The PDK used here is ASAP7 with modified .lib files: the timing, capacitance and power values were changed, while the .lef, .gds and wire RC files are unchanged. All results below are for the modified .lib, and differ from what the original PDK gives.

**src/rtl/prog_ctr_seq_if.sv**
```systemverilog
// Fetch-side bus of the program-counter sequencer: ALU branch decision,
// run control, branch-target LUT write port and the registered PC outputs.
interface prog_ctr_seq_if #(
    parameter int PC_W  = 10,
    parameter int IDX_W = 5
);
    logic             start;
    logic             halt_req;
    logic             stall;
    logic             branch;
    logic [IDX_W-1:0] target_idx;
    logic             lut_wr_en;
    logic [IDX_W-1:0] lut_wr_idx;
    logic [PC_W-1:0]  lut_wr_data;
    logic [PC_W-1:0]  prog_ctr;
    logic             flush;
    logic             done;
    logic [15:0]      instr_cnt;

    modport master (
        output start, halt_req, stall, branch, target_idx,
               lut_wr_en, lut_wr_idx, lut_wr_data,
        input  prog_ctr, flush, done, instr_cnt
    );

    modport slave (
        input  start, halt_req, stall, branch, target_idx,
               lut_wr_en, lut_wr_idx, lut_wr_data,
        output prog_ctr, flush, done, instr_cnt
    );
endinterface

```
**src/rtl/prog_ctr_seq.sv**
```systemverilog
// Program-counter sequencer: turns the ALU branch decision into the next
// instruction-ROM address using a programmable branch-target LUT.
//
// state    | meaning
// S_IDLE   | after reset, PC parked at START_ADDR, waiting for start
// S_RUN    | fetching; halt > stall > branch > increment
// S_HALTED | stopped, done high, start restarts from START_ADDR
module prog_ctr_seq #(
    parameter int              PC_W       = 10,
    parameter int              IDX_W      = 5,
    parameter logic [PC_W-1:0] START_ADDR = '0
) (
    input  logic          i_clk,
    input  logic          i_rst_n,
    prog_ctr_seq_if.slave bus
);
    localparam int LUT_N = 1 << IDX_W;

    typedef enum logic [1:0] {
        S_IDLE   = 2'd0,
        S_RUN    = 2'd1,
        S_HALTED = 2'd2
    } state_t;

    state_t          r_state;
    state_t          w_state_nxt;
    logic [PC_W-1:0] r_pc;
    logic [PC_W-1:0] w_pc_nxt;
    logic            r_flush;
    logic            w_flush_nxt;
    logic            r_done;
    logic            w_done_nxt;
    logic [15:0]     r_cnt;
    logic [15:0]     w_cnt_nxt;
    logic [15:0]     w_cnt_inc;
    logic [PC_W-1:0] r_lut [LUT_N];

    assign w_cnt_inc = (r_cnt == 16'hFFFF) ? r_cnt : r_cnt + 16'd1;

    always_ff @(posedge i_clk or negedge i_rst_n) begin
        if (!i_rst_n) begin
            r_state <= S_IDLE;
            r_pc    <= START_ADDR;
            r_flush <= 1'b0;
            r_done  <= 1'b0;
            r_cnt   <= 16'd0;
        end else begin
            r_state <= w_state_nxt;
            r_pc    <= w_pc_nxt;
            r_flush <= w_flush_nxt;
            r_done  <= w_done_nxt;
            r_cnt   <= w_cnt_nxt;
        end
    end

    always_comb begin
        w_state_nxt = r_state;
        case (r_state)
            S_IDLE:   if (bus.start)    w_state_nxt = S_RUN;
            S_RUN:    if (bus.halt_req) w_state_nxt = S_HALTED;
            S_HALTED: if (bus.start)    w_state_nxt = S_RUN;
            default:                    w_state_nxt = S_IDLE;
        endcase
    end

    // The LUT read below sees the pre-write entry, giving read-before-write.
    always_comb begin
        w_pc_nxt    = r_pc;
        w_flush_nxt = 1'b0;
        w_done_nxt  = (w_state_nxt == S_HALTED);
        w_cnt_nxt   = r_cnt;
        case (r_state)
            S_RUN: begin
                if (!bus.halt_req && !bus.stall) begin
                    w_cnt_nxt = w_cnt_inc;
                    if (bus.branch) begin
                        w_pc_nxt    = r_lut[bus.target_idx];
                        w_flush_nxt = 1'b1;
                    end else begin
                        w_pc_nxt = r_pc + PC_W'(1);
                    end
                end
            end
            S_HALTED: begin
                if (bus.start) begin
                    w_pc_nxt  = START_ADDR;
                    w_cnt_nxt = 16'd0;
                end
            end
            default: ;
        endcase
    end

    always_ff @(posedge i_clk or negedge i_rst_n) begin
        if (!i_rst_n) begin
            for (int i = 0; i < LUT_N; i++) r_lut[i] <= '0;
        end else if (bus.lut_wr_en) begin
            r_lut[bus.lut_wr_idx] <= bus.lut_wr_data;
        end
    end

    assign bus.prog_ctr  = r_pc;
    assign bus.flush     = r_flush;
    assign bus.done      = r_done;
    assign bus.instr_cnt = r_cnt;
endmodule

```
**src/flat_wrapper.sv**
```systemverilog
// flat-port wrapper written by rule: the top's interface ports become plain ports
module prog_ctr_seq_flat 
#(
    parameter int              PC_W       = 10,
    parameter int              IDX_W      = 5,
    parameter logic [PC_W-1:0] START_ADDR = '0
)
  (i_clk, i_rst_n, bus_start, bus_halt_req, bus_stall, bus_branch, bus_target_idx, bus_lut_wr_en, bus_lut_wr_idx, bus_lut_wr_data, bus_prog_ctr, bus_flush, bus_done, bus_instr_cnt);
  prog_ctr_seq_if #(.PC_W(PC_W), .IDX_W(IDX_W)) bus_i ();
  input  logic i_clk;
  input  logic i_rst_n;
  input wire logic [$bits(bus_i.start)-1:0] bus_start;
  input wire logic [$bits(bus_i.halt_req)-1:0] bus_halt_req;
  input wire logic [$bits(bus_i.stall)-1:0] bus_stall;
  input wire logic [$bits(bus_i.branch)-1:0] bus_branch;
  input wire logic [$bits(bus_i.target_idx)-1:0] bus_target_idx;
  input wire logic [$bits(bus_i.lut_wr_en)-1:0] bus_lut_wr_en;
  input wire logic [$bits(bus_i.lut_wr_idx)-1:0] bus_lut_wr_idx;
  input wire logic [$bits(bus_i.lut_wr_data)-1:0] bus_lut_wr_data;
  output wire logic [$bits(bus_i.prog_ctr)-1:0] bus_prog_ctr;
  output wire logic [$bits(bus_i.flush)-1:0] bus_flush;
  output wire logic [$bits(bus_i.done)-1:0] bus_done;
  output wire logic [$bits(bus_i.instr_cnt)-1:0] bus_instr_cnt;
  assign bus_i.start = bus_start;
  assign bus_i.halt_req = bus_halt_req;
  assign bus_i.stall = bus_stall;
  assign bus_i.branch = bus_branch;
  assign bus_i.target_idx = bus_target_idx;
  assign bus_i.lut_wr_en = bus_lut_wr_en;
  assign bus_i.lut_wr_idx = bus_lut_wr_idx;
  assign bus_i.lut_wr_data = bus_lut_wr_data;
  assign bus_prog_ctr = bus_i.prog_ctr;
  assign bus_flush = bus_i.flush;
  assign bus_done = bus_i.done;
  assign bus_instr_cnt = bus_i.instr_cnt;
  prog_ctr_seq #(.PC_W(PC_W), .IDX_W(IDX_W), .START_ADDR(START_ADDR)) u_core (.i_clk(i_clk), .i_rst_n(i_rst_n), .bus(bus_i));
endmodule
```
**config.mk**
```make
export PLATFORM = asap7
export DESIGN_NAME = prog_ctr_seq_flat
export DESIGN_NICKNAME = d
export VERILOG_FILES = /design/src/rtl/prog_ctr_seq_if.sv /design/src/rtl/prog_ctr_seq.sv /design/src/flat_wrapper.sv
export SDC_FILE = /design/constraint.sdc
export NUM_CORES = 1
export LEC_CHECK = 0
export BC_NLDM_LIB_FILES = /design/modified/asap7sc7p5t_AO_RVT_FF_nldm_211120.lib /design/modified/asap7sc7p5t_INVBUF_RVT_FF_nldm_220122.lib /design/modified/asap7sc7p5t_OA_RVT_FF_nldm_211120.lib /design/modified/asap7sc7p5t_SIMPLE_RVT_FF_nldm_211120.lib /design/modified/asap7sc7p5t_SEQ_RVT_FF_nldm_220123.lib
export CORE_AREA = 1 1 22.7 22.9
export CORNER = BC
export DETAILED_ROUTE_END_ITERATION = 12
export DIE_AREA = 0 0 23.7 23.9
export DONT_BUFFER_PORTS = 1
export GPL_ROUTABILITY_DRIVEN = 1
export PLACE_DENSITY = 0.82
export SLEW_MARGIN = 20
export SYNTH_ARGS = -nofsm -noshare
export SYNTH_HDL_FRONTEND = slang
export SYNTH_SLANG_ARGS = --single-unit
```
**constraint.sdc**
```tcl
# times in ps, capacitances in fF
create_clock -name i_clk -period 199 [get_ports i_clk]
set_input_delay 19.9 -clock i_clk [delete_from_list [all_inputs] [get_ports i_clk]]
set_output_delay 19.9 -clock i_clk [all_outputs]
set_load 2 [all_outputs]
```
**asap7_excerpts/config.mk**
```make
# Some lines of asap7/config.mk
# A value set with ?= is a default, which the design's own settings replace.
export DONT_USE_CELLS          = *x1p*_ASAP7* *xp*_ASAP7*
export DONT_USE_CELLS          += SDF* ICG*
export MIN_ROUTING_LAYER       ?= M2
export MIN_CLK_ROUTING_LAYER   ?= M4
export MAX_ROUTING_LAYER       ?= M7
```
**asap7_excerpts/tech.lef**
```lef
# Some lines of asap7/lef/asap7_tech_1x_201209.lef
LAYER M1
  TYPE ROUTING ;
  DIRECTION VERTICAL ;
  PITCH 0.036 ;
  WIDTH 0.018 ;
END M1
LAYER M2
  TYPE ROUTING ;
  DIRECTION HORIZONTAL ;
  WIDTH 0.018 ;
  PITCH 0.045 0.036 ;
END M2
LAYER M3
  TYPE ROUTING ;
  DIRECTION VERTICAL ;
  PITCH 0.036 ;
  WIDTH 0.018 ;
END M3
LAYER M4
  TYPE ROUTING ;
  DIRECTION HORIZONTAL ;
  PITCH 0.048 ;
  WIDTH 0.024 ;
END M4
LAYER M5
  TYPE ROUTING ;
  DIRECTION VERTICAL ;
  PITCH 0.048 ;
  WIDTH 0.024 ;
END M5
LAYER M6
  TYPE ROUTING ;
  DIRECTION HORIZONTAL ;
  PITCH 0.064 ;
  WIDTH 0.032 ;
END M6
LAYER M7
  TYPE ROUTING ;
  DIRECTION VERTICAL ;
  PITCH 0.064 ;
  WIDTH 0.032 ;
  TYPE ROUTING ;
  DIRECTION VERTICAL ;
END M7
# Some lines of asap7/lef/asap7sc7p5t_28_R_1x_220121a.lef
SITE asap7sc7p5t
  CLASS CORE ;
  SIZE 0.054 BY 0.270 ;
END asap7sc7p5t
```
**asap7_excerpts/setRC.tcl**
```tcl
# Some lines of asap7/setRC.tcl
# kohm/um and fF/um, for estimates until the routed wires are extracted.
set_layer_rc -layer M2 -resistance 4.62311E-02 -capacitance 1.84542E-01
set_layer_rc -layer M3 -resistance 3.63251E-02 -capacitance 1.53955E-01
set_layer_rc -layer M4 -resistance 2.03083E-02 -capacitance 1.89434E-01
set_layer_rc -layer M5 -resistance 1.93005E-02 -capacitance 1.71593E-01
set_layer_rc -layer M6 -resistance 1.18619E-02 -capacitance 1.76146E-01
set_layer_rc -layer M7 -resistance 1.25311E-02 -capacitance 1.47030E-01
set_wire_rc -signal -resistance 3.23151E-02 -capacitance 1.73323E-01
set_wire_rc -clock -resistance 5.13971E-02 -capacitance 1.44549E-01
```
**asap7_excerpts/modified/cells.lib**
```liberty
/* Modified .lib (not the original ASAP7 values) */
/* An excerpt, not the whole library; the values are the modified ones that the flow read. Cells:
   for some kinds of gate, the type with the most instances after synthesis. Some cells of the worst
   setup path after synthesis are included. Delay tables are given for some arcs of that path, cut
   to the rows and columns near its slews and loads. The other tables are samples, cut to their
   first index points. All files have the units and conditions of the first. Other cells, attributes
   and tables are omitted. */
/* /design/modified/asap7sc7p5t_AO_RVT_FF_nldm_211120.lib (modified) */
library (asap7sc7p5t_AO_RVT_FF_nldm_211120) {
  delay_model : table_lookup;
  capacitive_load_unit (1,ff);
  leakage_power_unit : "1pW";
  time_unit : "1ps";
  voltage_unit : "1V";
  nom_voltage : 0.77;
  lu_table_template (delay_template_7x7_x1) {
    variable_1 : input_net_transition;
    variable_2 : total_output_net_capacitance;
  }
  power_lut_template (power_template_7x7_x1) {
    variable_1 : input_transition_time;
    variable_2 : total_output_net_capacitance;
  }
  cell (AO21x1_ASAP7_75t_R) {
    area : 0.08748;
    leakage_power () {
      value : 77.9143;
    }
    pin (Y) {
      direction : output;
      function : "(A1 * A2) + (B)";
      timing () {
        related_pin : "A1";
        timing_sense : positive_unate;
        timing_type : combinational;
        cell_rise (delay_template_7x7_x1) {
          index_1 ("5, 10");
          index_2 ("0.72, 1.44, 2.88");
          values ( \
            "8.98301, 10.6402, 13.6084", \
            "9.62264, 11.2825, 14.2468" \
          );
        }
      }
      internal_power () {
        related_pin : "B";
        when : "(!A1 * !A2)";
        rise_power (power_template_7x7_x1) {
          index_1 ("5, 10, 20");
          index_2 ("0.72, 1.44");
          values ( \
            "0.145739, 0.152595", \
            "0.138741, 0.144383", \
            "0.134644, 0.139758" \
          );
        }
      }
    }
    pin (A1) {
      direction : input;
      capacitance : 0.465006;
    }
    pin (A2) {
      direction : input;
      capacitance : 0.47563;
    }
    pin (B) {
      direction : input;
      capacitance : 0.475847;
    }
  }
}
/* /design/modified/asap7sc7p5t_INVBUF_RVT_FF_nldm_220122.lib (modified) */
library (asap7sc7p5t_INVBUF_RVT_FF_nldm_211120) {
  lu_table_template (delay_template_7x7_x1) {
    variable_1 : input_net_transition;
    variable_2 : total_output_net_capacitance;
  }
  cell (BUFx2_ASAP7_75t_R) {
    area : 0.0729;
    leakage_power () {
      value : 85.239;
    }
    pin (Y) {
      direction : output;
      function : "A";
      timing () {
        related_pin : "A";
        timing_sense : positive_unate;
        timing_type : combinational;
        cell_rise (delay_template_7x7_x1) {
          index_1 ("5, 10, 20");
          index_2 ("1.44, 2.88");
          values ( \
            "9.23976, 10.905", \
            "10.35, 12.011", \
            "12.3175, 13.9681" \
          );
        }
      }
    }
    pin (A) {
      direction : input;
      capacitance : 0.54819;
    }
  }
  cell (INVx1_ASAP7_75t_R) {
    area : 0.04374;
    leakage_power () {
      value : 48.5981;
    }
    pin (Y) {
      direction : output;
      function : "!A";
      timing () {
        related_pin : "A";
        timing_sense : negative_unate;
        timing_type : combinational;
        cell_rise (delay_template_7x7_x1) {
          index_1 ("5, 10, 20");
          index_2 ("0.72, 1.44");
          values ( \
            "4.16993, 5.75549", \
            "5.35659, 7.10565", \
            "7.03594, 9.35923" \
          );
        }
      }
    }
    pin (A) {
      direction : input;
      capacitance : 0.717902;
    }
  }
}
/* /design/modified/asap7sc7p5t_OA_RVT_FF_nldm_211120.lib (modified) */
library (asap7sc7p5t_OA_RVT_FF_nldm_211120) {
  lu_table_template (delay_template_7x7_x1) {
    variable_1 : input_net_transition;
    variable_2 : total_output_net_capacitance;
  }
  cell (OA21x2_ASAP7_75t_R) {
    area : 0.10206;
    leakage_power () {
      value : 116.025;
    }
    pin (Y) {
      direction : output;
      function : "(A1 * B) + (A2 * B)";
      timing () {
        related_pin : "A1";
        timing_sense : positive_unate;
        timing_type : combinational;
        cell_fall (delay_template_7x7_x1) {
          index_1 ("10, 20");
          index_2 ("2.88, 5.76");
          values ( \
            "24.2326, 29.0948", \
            "26.8184, 31.6451" \
          );
        }
      }
    }
    pin (A1) {
      direction : input;
      capacitance : 0.568888;
    }
    pin (A2) {
      direction : input;
      capacitance : 0.596611;
    }
    pin (B) {
      direction : input;
      capacitance : 0.585415;
    }
  }
}
/* /design/modified/asap7sc7p5t_SIMPLE_RVT_FF_nldm_211120.lib (modified) */
library (asap7sc7p5t_SIMPLE_RVT_FF_nldm_250407) {
  lu_table_template (delay_template_7x7) {
    variable_1 : input_net_transition;
    variable_2 : total_output_net_capacitance;
  }
  power_lut_template (power_template_7x7) {
    variable_1 : input_transition_time;
    variable_2 : total_output_net_capacitance;
  }
  cell (AND3x1_ASAP7_75t_R) {
    area : 0.08748;
    cell_leakage_power : 70.2857;
    leakage_power () {
      value : 70.2857;
    }
    pin (Y) {
      direction : output;
      function : "(A * B * C)";
      timing () {
        related_pin : "A";
        timing_sense : positive_unate;
        timing_type : combinational;
        cell_rise (delay_template_7x7) {
          index_1 ("5, 10, 20");
          index_2 ("0.72, 1.44");
          values ( \
            "14.912, 17.3356", \
            "16.1008, 18.5109", \
            "18.4573, 20.8801" \
          );
        }
      }
    }
    pin (A) {
      direction : input;
      capacitance : 0.666388;
    }
    pin (B) {
      direction : input;
      capacitance : 0.624696;
    }
    pin (C) {
      direction : input;
      capacitance : 0.658325;
    }
  }
  cell (NAND2x1_ASAP7_75t_R) {
    area : 0.08748;
    cell_leakage_power : 83.246;
    leakage_power () {
      value : 83.246;
    }
    pin (Y) {
      direction : output;
      function : "(!A) + (!B)";
      timing () {
        related_pin : "A";
        timing_sense : negative_unate;
        timing_type : combinational;
        cell_rise (delay_template_7x7) {
          index_1 ("5, 10, 20");
          index_2 ("0.72, 1.44, 2.88");
          values ( \
            "5.73866, 7.22033, 10.1005", \
            "6.95155, 8.44207, 11.3418", \
            "9.09778, 10.8713, 13.8854" \
          );
        }
      }
      internal_power () {
        related_pin : "B";
        rise_power (power_template_7x7) {
          index_1 ("5, 10, 20");
          index_2 ("0.72, 1.44, 2.88");
          values ( \
            "0.31856, 0.348289, 0.375491", \
            "0.290546, 0.316339, 0.34634", \
            "0.280642, 0.296072, 0.316773" \
          );
        }
      }
    }
    pin (A) {
      direction : input;
      capacitance : 0.733706;
    }
    pin (B) {
      direction : input;
      capacitance : 0.734774;
    }
  }
  cell (NOR2x1_ASAP7_75t_R) {
    area : 0.08748;
    cell_leakage_power : 65.1395;
    leakage_power () {
      value : 65.1395;
    }
    pin (Y) {
      direction : output;
      function : "(!A * !B)";
    }
    pin (A) {
      direction : input;
      capacitance : 0.926024;
    }
    pin (B) {
      direction : input;
      capacitance : 0.938561;
    }
  }
  cell (NOR2x2_ASAP7_75t_R) {
    area : 0.1458;
    pin (Y) {
      direction : output;
      function : "(!A * !B)";
      timing () {
        related_pin : "B";
        timing_sense : negative_unate;
        timing_type : combinational;
        cell_rise (delay_template_7x7) {
          index_1 ("5, 10, 20");
          index_2 ("1.44, 2.88");
          values ( \
            "6.51647, 8.63438", \
            "8.00397, 10.2501", \
            "9.90555, 12.8808" \
          );
        }
      }
    }
    pin (A) {
      direction : input;
      capacitance : 1.79206;
    }
    pin (B) {
      direction : input;
      capacitance : 1.89259;
    }
  }
  cell (OR3x1_ASAP7_75t_R) {
    area : 0.08748;
    pin (Y) {
      direction : output;
      function : "(A) + (B) + (C)";
      timing () {
        related_pin : "C";
        timing_sense : positive_unate;
        timing_type : combinational;
        cell_rise (delay_template_7x7) {
          index_1 ("10, 20");
          index_2 ("0.72, 1.44");
          values ( \
            "13.9007, 16.2609", \
            "16.508, 18.9015" \
          );
        }
      }
    }
    pin (A) {
      direction : input;
      capacitance : 0.53603;
    }
    pin (B) {
      direction : input;
      capacitance : 0.502813;
    }
    pin (C) {
      direction : input;
      capacitance : 0.52994;
    }
  }
  cell (OR4x1_ASAP7_75t_R) {
    area : 0.10206;
    cell_leakage_power : 96.9719;
    leakage_power () {
      value : 96.9719;
    }
    pin (Y) {
      direction : output;
      function : "(A) + (B) + (C) + (D)";
      timing () {
        related_pin : "D";
        timing_sense : positive_unate;
        timing_type : combinational;
        cell_fall (delay_template_7x7) {
          index_1 ("20, 40");
          index_2 ("2.88, 5.76");
          values ( \
            "39.6076, 48.4651", \
            "42.4138, 51.347" \
          );
        }
      }
    }
    pin (A) {
      direction : input;
      capacitance : 0.538683;
    }
    pin (B) {
      direction : input;
      capacitance : 0.503189;
    }
    pin (C) {
      direction : input;
      capacitance : 0.502114;
    }
    pin (D) {
      direction : input;
      capacitance : 0.516963;
    }
  }
  cell (TIEHIx1_ASAP7_75t_R) {
    area : 0.04374;
    cell_leakage_power : 0.691877;
    leakage_power () {
      value : 0.691877;
    }
    pin (H) {
      direction : output;
      function : "1";
    }
  }
  cell (XNOR2x2_ASAP7_75t_R) {
    area : 0.16038;
    cell_leakage_power : 163.627;
    leakage_power () {
      value : 163.627;
    }
    pin (Y) {
      direction : output;
      function : "(A * B) + (!A * !B)";
      timing () {
        related_pin : "A";
        timing_sense : non_unate;
        timing_type : combinational;
        cell_rise (delay_template_7x7) {
          index_1 ("5, 10, 20");
          index_2 ("1.44, 2.88, 5.76");
          values ( \
            "13.6853, 15.1818, 17.8685", \
            "14.4479, 15.9479, 18.6319", \
            "15.7825, 17.2806, 19.9716" \
          );
        }
      }
    }
    pin (A) {
      direction : input;
      capacitance : 0.779213;
    }
    pin (B) {
      direction : input;
      capacitance : 0.730325;
    }
  }
}
/* /design/modified/asap7sc7p5t_SEQ_RVT_FF_nldm_220123.lib (modified) */
library (asap7sc7p5t_SEQ_RVT_FF_nldm_220123) {
  lu_table_template (delay_template_7x7) {
    variable_1 : input_net_transition;
    variable_2 : total_output_net_capacitance;
  }
  power_lut_template (passive_power_template_7x1) {
    variable_1 : input_transition_time;
  }
  cell (DFFASRHQNx1_ASAP7_75t_R) {
    area : 0.37908;
    leakage_power () {
      value : 295.54;
    }
    pin (QN) {
      direction : output;
      function : "IQN";
      timing () {
        related_pin : "CLK";
        timing_sense : non_unate;
        timing_type : rising_edge;
        cell_fall (delay_template_7x7) {
          index_1 ("5, 10, 20");
          index_2 ("1.44, 2.88");
          values ( \
            "36.3966, 42.0809", \
            "37.7801, 43.465", \
            "40.2965, 45.9892" \
          );
        }
      }
    }
    pin (CLK) {
      direction : input;
      capacitance : 0.447805;
      internal_power () {
        when : "(!D * !RESETN * !SETN * !QN)";
        rise_power (passive_power_template_7x1) {
          index_1 ("5, 10, 20");
          values ( \
            "0.27429, 0.270321, 0.266477" \
          );
        }
      }
    }
    pin (D) {
      direction : input;
      capacitance : 0.554852;
    }
    pin (RESETN) {
      direction : input;
      capacitance : 0.714589;
    }
    pin (SETN) {
      direction : input;
      capacitance : 1.03637;
    }
    ff (IQN,IQNN) {
      clear : "!SETN";
      clocked_on : "CLK";
      next_state : "!D";
      preset : "!RESETN";
    }
  }
}
```
# results with the modified .lib
# Use of the excerpt's cells after synthesis
# synth_cells_by_type
cell	count	area_um2
DFFASRHQNx1	349	132.299
NAND2x1	324	28.344
AO21x1	222	19.421
OA21x2	180	18.371
INVx1	161	7.042
BUFx2	143	10.425
NOR2x1	130	11.372
AND3x1	57	4.986
OR4x1	32	3.266
OR3x1	21	1.837
XNOR2x2	8	1.283
NOR2x2	1	0.146
TIEHIx1	1	0.044
other types (21)	262	29.437
all cells	1891	268.272

# Worst setup path after synthesis, arc by arc
# Ideal clock, no wire load.
# synth_path_start
path_type	register to register
launch_clock_arrival_ps	0.0
# synth_path_arcs
cell	pins	edge_in_out	in_slew_ps	load_fF	arc_delay_ps
DFFASRHQNx1	CLK->QN	rise->fall	0.0	2.50	39.2
OR4x1	D->Y	fall->fall	22.3	3.18	40.8
OR4x1	C->Y	fall->fall	24.8	0.57	31.1
OA21x2	A1->Y	fall->fall	10.4	4.22	26.6
NOR2x2	B->Y	fall->rise	17.6	2.02	10.6
OR3x1	C->Y	rise->rise	13.5	0.87	15.3
OA211x2	B->Y	rise->rise	9.2	0.55	22.5
# synth_capture
arrival_ps	186.2
required_time_ps	185.6
setup_slack_ps	-0.6

# results with the modified .lib
==> out/results.txt <==
IR analysis of the VDD net gives a maximum drop of 14.70 mV. The top-level I/O count was 55. STA classifies the critical path startpoint as a primary input. The number of antenna diodes in the final layout is 0.

For this configuration, the core starts out at a cell density of 57.36%. The number of vias per cell after detailed routing was 8.130; the number of setup buffers added after CTS was 0. In the routed design, unresolved DRC markers number 0. The run gives 240 ps as the required time reported for the critical path endpoint. The logs give 0 for the max-capacitance violation count and 9598 µm for the global-route wire length before repair. In this run the cell area of the synthesized design comes to 268.3 µm². Measured along the y axis, the die boundary spans 23.90 µm. Dominant register cell in the synthesized netlist: DFFASRHQNx1_ASAP7_75t_R. The critical setup path kind was in2reg. Number of rows created at floorplan: 80. After synthesis, the most frequently instantiated cells are DFFASRHQNx1_ASAP7_75t_R (349), NAND2x1_ASAP7_75t_R (324), AO21x1_ASAP7_75t_R (222). Timing analysis after detailed placement gives a worst setup slack of 0.4865 ps. The tools report the register area share after synthesis as 49.32%. Across the routed clock network, the largest skew measured is 6.010 ps.

The leakage power figure was 179.7 nW; the number of max-slew violations in the final report was 16. The worst setup path is captured at a flop. The setup slack of the critical path after layout is -56.81 ps, and the number of iterations in the first detailed-routing pass is 4.

The via count of the first global-routing pass was 16620; the transition at the pin with the smallest max-transition slack was 327.0 ps. Summed over all instances, the cell type with the most area after synthesis is DFFASRHQNx1_ASAP7_75t_R. The placer congestion estimate is 0.6005, and the final standard cell utilization of the core is 62.66%. At the worst endpoint, the arrival time is 296 ps. The run gives 2274 as the number of fill cells in the layout. The total overflow left after global routing is 0. The region available for standard cell placement spans 467.7 µm².

The floorplan step defined a die boundary enclosing 566.4 µm². For the count of synthesis-stage warnings from yosys, the log shows 1. TritonCTS created 19 clock buffers.

Subtracting the final worst setup slack from the clock period gives 255.8 ps. In the global route stage, overall resource usage came out at 13.31%. The final hold violation count came out at 0. In this run the worst hold path is classified as in2reg.

The run gives 1891 as the number of cells produced by synthesis. Once placement finished, the instance area stood at 282.4 µm². The post-route fraction of the period consumed by the critical path is 128.5%.

Dividing the detail-routed wire length by the instance count gives 2.702 µm. For the worst-skew pair, the clock arrives at the later sink with an insertion delay of 50 ps. The number of synthesized register bits is 349. The area used by multi-input combinational logic came out at 117.8 µm². Detailed placement finished with a half-perimeter wire length of 4159 µm. In this run the remaining antenna-violating nets after routing total 0. The detailed router put a total of 1991 µm of wire on M2.

Number of vias after detailed routing: 19270. Input and output buffers added on the ports amount to 0. Setup violations remaining at the end of the flow were counted as 10.

The worst pin sits at a relative slew slack of -2.188%. Cell at the root of the clock tree: BUFx8_ASAP7_75t_R. Largest driver fanout on the critical path: 121.

For this design, the sink count on the clock tree is 349. Detailed-routed wire length on M4: 1098 µm. The clock slew seen by the registers of the worst setup and hold paths was 17 ps. The post-route netlist has 23.26% of its cells at a drive strength greater than 1.

From synthesis to final layout, the design area changed by 9.250%. The flow ran to the end, but the final reports show violations. The number of different library cells used by synthesis comes to 34.

Summed area of non-filler cells in the final layout: 293.1 µm². The run gives 1.275 ps as the final hold slack. The final total negative setup slack was -402.7 ps. Final net count: 2228.

Entering global routing, the biggest net connects 287 pins. The final wirelength was 6403 µm; the maximum root-to-sink buffer count was 3. The total power density per cell area works out to 23840 nW/µm².

The final reports fail on slew limit, setup timing. After synthesis, the cell types taking the most area are DFFASRHQNx1_ASAP7_75t_R (49%), NAND2x1_ASAP7_75t_R (11%), AO21x1_ASAP7_75t_R (7.2%). The horizontal die dimension was 23.70 µm. The total number of H-tree levels was 1. TritonCTS built the clock tree. By instance count, the leading cell after synthesis is DFFASRHQNx1_ASAP7_75t_R.

The detailed-routed wire length on M3 came out at 3129 µm. The area used by sequential logic in the layout came out at 132.3 µm². Of the post-synthesis cell area, the dominant cell type holds 49.32%. The detailed router finished its first iteration with 737 violations. In this run the mean area of a mapped cell was 0.1419 µm². Static timing analysis puts the maximum clock frequency at 3909 MHz. The async set-or-reset flop fraction in the synthesized netlist works out to 100.0%.
-- layer usage --
| layer | part of all wire (%) | vias up | GRT usage (%) |
|---|---|---|---|
| M1 | - | 6612 | - |
| M2 | 31 | 10630 | 32.59 |
| M3 | 49 | 1876 | 26.76 |
| M4 | 17 | 136 | 3.829 |
| M5 | 2.8 | 10 | 2.388 |
| M6 | 0.094 | 0 | 0 |
| M7 | 0 | - | 0 |
-- where the power goes --
group	internal (mW)	total [mW]	switching, mW
combinational	1.26	2.13	0.870
sequential	2.60	2.99	0.383
clock	1.02	1.87	0.852
-- cell type report --
class	count	area share, %
Tap cell	160	1.592
Timing Repair Buffer	90	3.164
Clock buffer	22	2.040
Sequential cell	349	45.14
Multi-Input combinational cell	1229	40.21
Tie cell	349	5.208
Clock inverter	8	0.1841
Inverter	163	2.467
-- worst max-delay path, cell delays in order --
cell and delay [ps]:
BUFx24_ASAP7_75t_R 17, OA211x2_ASAP7_75t_R 83, OR4x1_ASAP7_75t_R 34, AND4x1_ASAP7_75t_R 13, OA21x2_ASAP7_75t_R 19
-- sequential cells by signal, summed over array words and instances, names as in the netlist --
| register | cells |
|---|---|
| u_core.r_lut | 320 |
| u_core.r_state | 1 |
| u_core.bus.flush | 1 |
| u_core.bus.prog_ctr | 10 |
| u_core.bus.done | 1 |
| u_core.bus.instr_cnt | 16 |
-- stage by stage --
stage,total power [mW],std cells
after floorplan,4.779,2239
after global placement,4.924,2306
after detailed placement,4.961,2306
after CTS,6.921,2361
after global routing,7.159,2370
final,6.987,2370
-- cells in the final DEF, fill, tap and decap left out, drive strengths merged, types with 10 or more instances in the layout --
cell type / netlist / layout
BUF: 149 / 112
INV: 163 / 171
AND4: 10 / 10
OAI21: 17 / 17
TIEHI: 1 / 349
OA21: 180 / 180
OA211: 123 / 123
DFFASRHQN: 349 / 349
AND3: 57 / 57
AND2: 41 / 41
OR3: 21 / 21
OR4: 35 / 35
NOR2: 131 / 131
AO21: 223 / 223
OR2: 14 / 14
NAND2: 324 / 324
AO33: 13 / 13
-- timing repair --
item	4_1_cts	5_1_grt
endpoints found under the setup margin	0	10
hold endpoints to repair	621	18
hold buffers	25	4
-- kinds of logic after synthesis --
logic type             Yosys count  share of synthesized area [%]
XOR/XNOR                         8                         0.4783
buffers and inverters          312                          6.788
AND/OR/NAND/NOR                643                          21.39
flip-flops                     349                          49.32
other                            1                        0.01630
AO/OA/AOI/OAI                  578                          22.01
-- worst paths after layout --
path	from	endpoint	slack, ps	cells past startpoint
setup / recovery	bus_target_idx[1]	u_core.bus.prog_ctr[4]	-57	5
hold / removal	bus_lut_wr_data[1]	u_core.r_lut[281]	1	2
setup reg to reg	u_core.bus.instr_cnt[12]	u_core.bus.instr_cnt[1]	3	6
hold reg to reg	u_core.r_lut[224]	u_core.r_lut[224]	39	2
max in group asynchronous	i_rst_n	u_core.r_lut[243]	33	8
min in group asynchronous	i_rst_n	u_core.r_lut[217]	10	5
Power figures use the tool's default switching activity.
